===== config.mk =====
export PLATFORM = ihp-sg13g2
export DESIGN_NAME = uart_fifo_transceiver
export DESIGN_NICKNAME = d
export VERILOG_FILES = /design/src/rtl/uart_fifo_transceiver.sv
export SDC_FILE = /design/constraint.sdc
export NUM_CORES = 1
export LEC_CHECK = 0
export ABC_AREA = 1
export ABC_CLOCK_PERIOD_IN_PS = 1850
export BUFFER_PORTS_ARGS = -buffer_cell sg13g2_buf_1
export CAP_MARGIN = 25
export CORE_MARGIN = 17
export CORE_UTILIZATION = 45
export CTS_CLUSTER_DIAMETER = 200
export CTS_CLUSTER_SIZE = 5
export DETAILED_ROUTE_END_ITERATION = 8
export PLACE_DENSITY = 0.67
export SLEW_MARGIN = 20
export SYNTH_ARGS = -nofsm -noshare
export SYNTH_HDL_FRONTEND = slang
export SYNTH_HIERARCHICAL = 1
export SYNTH_SLANG_ARGS = --single-unit

===== constraint.sdc =====
create_clock -name clk -period 1.85 [get_ports clk]
set_clock_uncertainty 0.1 [all_clocks]
set_input_delay 0.0925 -clock clk [delete_from_list [all_inputs] [get_ports clk]]
set_output_delay 0.0925 -clock clk [all_outputs]
set_load 0.1 [all_outputs]

===== src/rtl/uart_fifo_transceiver.sv =====
// uart_fifo_transceiver: FIFO-buffered UART with 16x oversampled RX, parity/stop options, sticky errors and loopback
module uart_fifo_sync_fifo #(
  parameter int W = 8,
  parameter int DEPTH = 16
) (
  input  logic         clk,
  input  logic         rst,
  input  logic         push,
  input  logic         pop,
  input  logic [W-1:0] wdata,
  output logic [W-1:0] rdata,
  output logic         full,
  output logic         empty
);
  localparam int AW = $clog2(DEPTH);
  logic [W-1:0] mem [DEPTH];
  logic [AW:0] wp, rp;
  logic do_push, do_pop;
  assign empty = wp == rp;
  assign full = (wp[AW] != rp[AW]) && (wp[AW-1:0] == rp[AW-1:0]);
  // a pop frees the slot in the same cycle, so a full FIFO may still take a push
  assign do_push = push & (~full | pop);
  assign do_pop = pop & ~empty;
  assign rdata = mem[rp[AW-1:0]];
  always_ff @(posedge clk or negedge rst) begin
    if (!rst) begin
      wp <= '0;
      rp <= '0;
    end else begin
      if (do_push) wp <= wp + 1'b1;
      if (do_pop) rp <= rp + 1'b1;
    end
  end
  always_ff @(posedge clk) if (do_push) mem[wp[AW-1:0]] <= wdata;
endmodule

module uart_fifo_transceiver #(
  parameter int DATA_W = 8,
  parameter int FIFO_DEPTH = 16,
  parameter int DIV_W = 16
) (
  input  logic              clk,
  input  logic              rst,
  input  logic [DIV_W-1:0]  baud_div,
  input  logic              cfg_parity_en,
  input  logic              cfg_parity_odd,
  input  logic              cfg_stop2,
  input  logic              cfg_loopback,
  input  logic [DATA_W-1:0] tx_data,
  input  logic              tx_valid,
  output logic              tx_ready,
  output logic [DATA_W-1:0] rx_data,
  output logic              rx_valid,
  input  logic              rx_ready,
  output logic              serial_tx,
  input  logic              serial_rx,
  output logic              tx_busy,
  output logic              rx_busy,
  input  logic              err_clr,
  output logic              parity_err,
  output logic              framing_err,
  output logic              overrun_err
);
  localparam logic [3:0] LAST = 4'(DATA_W - 1);
  typedef enum logic [2:0] {T_IDLE, T_START, T_DATA, T_PAR, T_STOP1, T_STOP2} tx_state_t;
  typedef enum logic [2:0] {R_IDLE, R_START, R_DATA, R_PAR, R_STOP} rx_state_t;
  tx_state_t tx_state, tx_next;
  rx_state_t rx_state, rx_next;
  logic [DIV_W-1:0] div_cnt;
  logic tick;
  logic [DATA_W-1:0] tx_head, tx_sh, rx_sh, rx_head;
  logic tx_full, tx_empty, tx_pop, tx_line, tx_done, tx_par, tx_par_en, tx_stop2;
  logic [3:0] tx_cnt, tx_bit, rx_cnt, rx_bit;
  logic rx_full, rx_empty, rx_pop, rx_push, rx_done, rx_mid, rx_s, rx_fall, rx_par_bad;
  logic [2:0] rx_sr;
  logic set_pe, set_fe, set_oe;
  assign tick = div_cnt == baud_div;
  always_ff @(posedge clk or negedge rst) begin
    if (!rst) div_cnt <= '0;
    else div_cnt <= tick ? '0 : div_cnt + 1'b1;
  end
  uart_fifo_sync_fifo #(.W(DATA_W), .DEPTH(FIFO_DEPTH)) u_tx_fifo (
    .clk(clk), .rst(rst), .push(tx_valid & tx_ready), .pop(tx_pop), .wdata(tx_data),
    .rdata(tx_head), .full(tx_full), .empty(tx_empty)
  );
  assign tx_ready = ~tx_full;
  assign tx_busy = tx_state != T_IDLE;
  assign tx_done = tick && tx_cnt == 4'd15;
  assign serial_tx = cfg_loopback | tx_line;
  always_comb begin
    tx_next = tx_state;
    tx_pop = 1'b0;
    tx_line = 1'b1;
    case (tx_state)
      T_IDLE: begin
        tx_pop = ~tx_empty;
        tx_next = tx_empty ? T_IDLE : T_START;
      end
      T_START: begin
        tx_line = 1'b0;
        if (tx_done) tx_next = T_DATA;
      end
      T_DATA: begin
        tx_line = tx_sh[0];
        if (tx_done && tx_bit == LAST) tx_next = tx_par_en ? T_PAR : T_STOP1;
      end
      T_PAR: begin
        tx_line = tx_par;
        if (tx_done) tx_next = T_STOP1;
      end
      T_STOP1, T_STOP2: if (tx_done) begin
        // the last stop bit re-pops directly so back-to-back frames have no idle gap
        if (tx_state == T_STOP1 && tx_stop2) tx_next = T_STOP2;
        else begin
          tx_pop = ~tx_empty;
          tx_next = tx_empty ? T_IDLE : T_START;
        end
      end
      default: tx_next = T_IDLE;
    endcase
  end
  always_ff @(posedge clk or negedge rst) begin
    if (!rst) begin
      tx_state <= T_IDLE;
      tx_cnt <= '0;
      tx_bit <= '0;
      tx_sh <= '0;
      tx_par <= 1'b0;
      tx_par_en <= 1'b0;
      tx_stop2 <= 1'b0;
    end else begin
      tx_state <= tx_next;
      if (tx_pop) begin
        tx_sh <= tx_head;
        tx_par <= ^tx_head ^ cfg_parity_odd;
        tx_par_en <= cfg_parity_en;
        tx_stop2 <= cfg_stop2;
        tx_cnt <= '0;
        tx_bit <= '0;
      end else if (tick) begin
        tx_cnt <= tx_cnt + 4'd1;
        if (tx_done && tx_state == T_DATA) begin
          tx_sh <= tx_sh >> 1;
          tx_bit <= tx_bit + 4'd1;
        end
      end
    end
  end
  // two synchronizer stages plus one history stage for falling-edge detection
  always_ff @(posedge clk or negedge rst) begin
    if (!rst) rx_sr <= 3'b111;
    else rx_sr <= {rx_sr[1:0], cfg_loopback ? tx_line : serial_rx};
  end
  assign rx_s = rx_sr[1];
  assign rx_fall = rx_sr[2] & ~rx_sr[1];
  assign rx_done = tick && rx_cnt == 4'd15;
  assign rx_mid = tick && rx_cnt == 4'd7;
  assign rx_busy = rx_state != R_IDLE;
  assign rx_valid = ~rx_empty;
  assign rx_pop = rx_valid & rx_ready;
  assign rx_data = rx_empty ? '0 : rx_head;
  uart_fifo_sync_fifo #(.W(DATA_W), .DEPTH(FIFO_DEPTH)) u_rx_fifo (
    .clk(clk), .rst(rst), .push(rx_push), .pop(rx_pop), .wdata(rx_sh),
    .rdata(rx_head), .full(rx_full), .empty(rx_empty)
  );
  always_comb begin
    rx_next = rx_state;
    rx_push = 1'b0;
    set_pe = 1'b0;
    set_fe = 1'b0;
    set_oe = 1'b0;
    case (rx_state)
      R_IDLE: if (rx_fall) rx_next = R_START;
      R_START: if (rx_mid) rx_next = rx_s ? R_IDLE : R_DATA;
      R_DATA: if (rx_done && rx_bit == LAST) rx_next = cfg_parity_en ? R_PAR : R_STOP;
      R_PAR: if (rx_done) rx_next = R_STOP;
      R_STOP: if (rx_done) begin
        rx_next = R_IDLE;
        set_fe = ~rx_s;
        set_oe = rx_s & rx_full & ~rx_pop;
        rx_push = rx_s & (~rx_full | rx_pop);
        set_pe = rx_push & rx_par_bad;
      end
      default: rx_next = R_IDLE;
    endcase
  end
  always_ff @(posedge clk or negedge rst) begin
    if (!rst) begin
      rx_state <= R_IDLE;
      rx_cnt <= '0;
      rx_bit <= '0;
      rx_sh <= '0;
      rx_par_bad <= 1'b0;
    end else begin
      rx_state <= rx_next;
      if (rx_state == R_IDLE) begin
        rx_cnt <= '0;
        rx_bit <= '0;
        rx_par_bad <= 1'b0;
      end else if (tick) begin
        rx_cnt <= (rx_state == R_START && rx_cnt == 4'd7) ? 4'd0 : rx_cnt + 4'd1;
        if (rx_done && rx_state == R_DATA) begin
          rx_sh <= {rx_s, rx_sh[DATA_W-1:1]};
          rx_bit <= rx_bit + 4'd1;
        end
        if (rx_done && rx_state == R_PAR) rx_par_bad <= rx_s ^ (^rx_sh) ^ cfg_parity_odd;
      end
    end
  end
  always_ff @(posedge clk or negedge rst) begin
    if (!rst) begin
      parity_err <= 1'b0;
      framing_err <= 1'b0;
      overrun_err <= 1'b0;
    end else begin
      parity_err <= set_pe | (parity_err & ~err_clr);
      framing_err <= set_fe | (framing_err & ~err_clr);
      overrun_err <= set_oe | (overrun_err & ~err_clr);
    end
  end
endmodule


==> flow_metrics.tcl <==
set metrics [dict create \
    clockBufferDepth 3 \
    antenna_found_initial 0 \
    design_area_um2 44300 \
    metal2_length_mm 38.3 \
    die_h_um 308 \
    cts_tree "built" \
    grt_pass1_wl_mm 110 \
    final_layout_size_suffix_gt1_frac 0.323 \
    nets 2846 \
    fmax_mhz 489 \
    drv_fanout 1 \
    regToRegSetupSlack_ps -200 \
    timing.final.hold_violations 0 \
    antenna_cells 0 \
    port_buffers 49 \
    hold_class "primary input to asynchronous set/reset pin" \
    routed_via_density 5.65 \
    multi_input_area_um2 15600 \
    fin_crit_ps 2050 \
    cp.arrival_ps 2230 \
    rsz0062_at_grt "yes" \
    cp_max_fo 8 \
    dpl_cell_area_um2 36800 \
    gr-total-overflow 0 \
    setup_violations 269 \
    core-area_um2 74500 \
    tightest_slew_ps 431 \
    clock_sinks 340 \
    ant_nets 0 \
    worstSkewPairLatency_ps 410 \
    seq_area_um2 16700 \
    switchingPower_uw 7060 \
    required_ps 2030 \
    gp_congestion 0.459 \
    synth_cells 2209 \
    wl_metal4_mm 2.72 \
    dr.max_layer_used "Metal5" \
    place_ws_ps -366 \
    comb_power_share 0.222 \
    pwr-share-clk 0.355 \
    pwr-share-seq 0.423 \
    rr_endpoint "u_tx_fifo/mem[9][2]$_DFFE_PP_" \
    drtPass1Iterations 5 \
    critPathLaunchType "flip-flop" \
    drcViolationCount 0 \
    hpwl_mm 50.0 \
    hold-worst-slack_ps 45.2 \
    grt_pass1_vias 16200 \
    violations "max-fanout violations, negative setup slack" \
    std_cell_rows 72 \
    clockRootBuffer "buf_8" \
    ys_ff_latch 340 \
    wl_mm 71.0 \
    cellPowerDensity_nw_per_um2 668 \
    die_w_um 308 \
    ir_worst_vdd_v 0.0480 \
    worstSetupPathType "flip-flop to flip-flop" \
    fin_crit_sh 1.11 \
    route.metal3.wl_mm 30.0 \
    dieArea_um2 95000 \
    r2r_cells 18 \
    h-tree-depth 4 \
    intPower_uw 22600 \
    nFillCells 3712 \
    taps 0 \
    swShare 0.238 \
    seq_area_frac_synth 0.492 \
    initial_core_util 0.455 \
    drtIter0Drc 825 \
    r2r-start "div_cnt[6]$_DFF_PN0_" \
    track_usage 0.0964 \
    via_count 16000 \
    synthToLayoutAreaGrowth_pct 31.0 \
    synth-warning-count 5 \
    synth.distinct_cells 28 \
    maxSlewHeadroom 0.828 \
    cap_violations 0 \
    setup_ws_ps -196 \
    io_pins 50 \
    p_leak_uw 2.27 \
    clk_pin_slew_ps 20 \
    synth_area_um2 33800 \
    grt_max_degree 17 \
    cts_made_buffers 86 \
    end_kind "flip-flop" \
    slew_violations 0 \
    status "finished with violations" \
    wire_per_inst_um 25.1 \
    synth_area_per_cell_um2 15.3 \
]
## cells in the mapped netlist
library cell,instances,share of area
nand2_1,669,0.14
dfrbpq_1,340,0.49
nand2_2,263,0.085
nand3_1,143,0.038
nand2b_1,112,0.030
inv_1,88,0.014
nor2_1,72,0.015
o21ai_1,60,0.016
a21oi_1,52,0.014
buf_8,48,0.033
buf_1,45,0.0096
nor2b_1,42,0.011
xnor2_1,38,0.016
buf_2,37,0.0099
nand4_1,37,0.012
nor3_1,36,0.0096
buf_4,34,0.015
a22oi_1,23,0.0074
xor2_1,18,0.0077
nor2b_2,17,0.0064
a221oi_1,13,0.0056
nor2_2,5,0.0016
nor4_1,5,0.0016
mux2_1,4,0.0021
nor3_2,3,0.0014
and2_1,2,0.00054
tiehi,2,0.00043
nand2b_2,1,0.00043
## critical path: stages, from the launching register on
cell      delay [ps]
dfrbpq_1         180
xor2_1           120
nor4_2           200
nand2_1          100
nor2_2           100
buf_2            100
nand2_2           60
inv_2             40
nand2_2           50
nand2_2           60
inv_4             30
nand3_1          100
buf_1            120
nand3_1          130
buf_2            160
nor2b_2           80
buf_8            110
nand2_2           60
nand2_1           50
## layout make-up
class,instances,share of cell area
clock buffer,104,0.100
clock inverter,1,0.000164
inverter,88,0.0120
multi-input combinational,1615,0.352
sequential,340,0.376
tie,256,0.0419
timing repair buffer,425,0.117
## registers in the layout, indices dropped and copies added, names as in the netlist, 3 cells and up
name / flops
u_rx_fifo/mem: 128
div_cnt: 16
rx_state: 3
u_tx_fifo/mem: 128
u_tx_fifo/rp: 5
rx_sr: 3
tx_state: 3
u_rx_fifo/wp: 5
u_tx_fifo/wp: 5
rx_sh: 8
tx_bit: 4
tx_sh: 8
rx_bit: 4
u_rx_fifo/rp: 5
rx_cnt: 4
tx_cnt: 4
## power groups by stage
stage	registers [uW]	clock network [uW]	logic, uW
final	12500	10500	6560
after global routing	12600	10900	7080
after detailed placement	12500	0	5250
after floorplan	12300	0	3840
after CTS	12500	10600	6060
after global placement	12500	0	5140
## kinds of logic (layout without fill, tap and decap cells)
| group | Yosys count | in the layout | share of synthesized area |
|---|---|---|---|
| other | 2 | 256 | 0.000429 |
| flip-flops | 340 | 340 | 0.492 |
| AO/OA/AOI/OAI | 148 | 148 | 0.0430 |
| multiplexers | 4 | 4 | 0.00214 |
| AND/OR/NAND/NOR | 1407 | 1407 | 0.357 |
| buffers and inverters | 252 | 618 | 0.0817 |
| XOR/XNOR | 56 | 56 | 0.0240 |
## how the worst max path moves through the flow
stage	from	slack, ps	end	depth (start not counted)
final	div_cnt[6]$_DFF_PN0_	-200	u_tx_fifo/mem[9][2]$_DFFE_PP_	18
after global routing	div_cnt[7]$_DFF_PN0_	-390	u_tx_fifo/mem[9][2]$_DFFE_PP_	18
after CTS	div_cnt[6]$_DFF_PN0_	-160	u_rx_fifo/mem[2][3]$_DFFE_PP_	17
after detailed placement	div_cnt[11]$_DFF_PN0_	-370	u_rx_fifo/mem[4][4]$_DFFE_PP_	15
after global placement	div_cnt[7]$_DFF_PN0_	-320	u_rx_fifo/mem[9][6]$_DFFE_PP_	18
after floorplan	tx_state[2]$_DFFE_PN0P_	-330	u_tx_fifo/mem[2][1]$_DFFE_PP_	14
## what timing repair did
item                                    in CTS  in global routing
endpoints found under the hold margin       29                  0
pin swaps                                   66                 76
gates cloned                                 0                  0
endpoints found under the setup margin     289                309
hold buffers                                13                  0
setup buffers                               70                 25
resized for setup                          236                186
## cells in the final DEF, fill, tap and decap left out, types with 33 or more instances in the layout
| cell type | n |
|---|---|
| buf_2 | 57 |
| nand3_1 | 143 |
| nor3_1 | 33 |
| inv_1 | 74 |
| nand2_2 | 546 |
| dfrbpq_1 | 330 |
| a21oi_1 | 51 |
| xnor2_1 | 38 |
| o21ai_1 | 60 |
| tiehi | 256 |
| nand2b_1 | 111 |
| buf_16 | 106 |
| buf_4 | 36 |
| nand4_1 | 37 |
| buf_1 | 238 |
| nand2_1 | 386 |
| buf_8 | 79 |
| nor2b_2 | 42 |
| nor2_1 | 64 |
## per-layer routing
metal / up-vias / track usage
Metal4: 8 / 0.00103
Metal5: - / 0
Metal3: 473 / 0.151
Metal1: 8226 / -
Metal2: 7270 / 0.243
## stage by stage
| stage | std cells | total power, uW | util | TNS [ps] |
|---|---|---|---|---|
| finish | 2829 | 29600 | 0.595 | -35330 |
| global route | 2829 | 30600 | 0.595 | -80420 |
| CTS | 2813 | 29100 | 0.580 | -27060 |
| detailed placement | 2629 | 17800 | 0.494 | -69370 |
| global placement | 2629 | 17600 | 0.494 | -63520 |
| floorplan | 2463 | 16200 | - | -40630 |
Power figures use the tool's default switching activity.
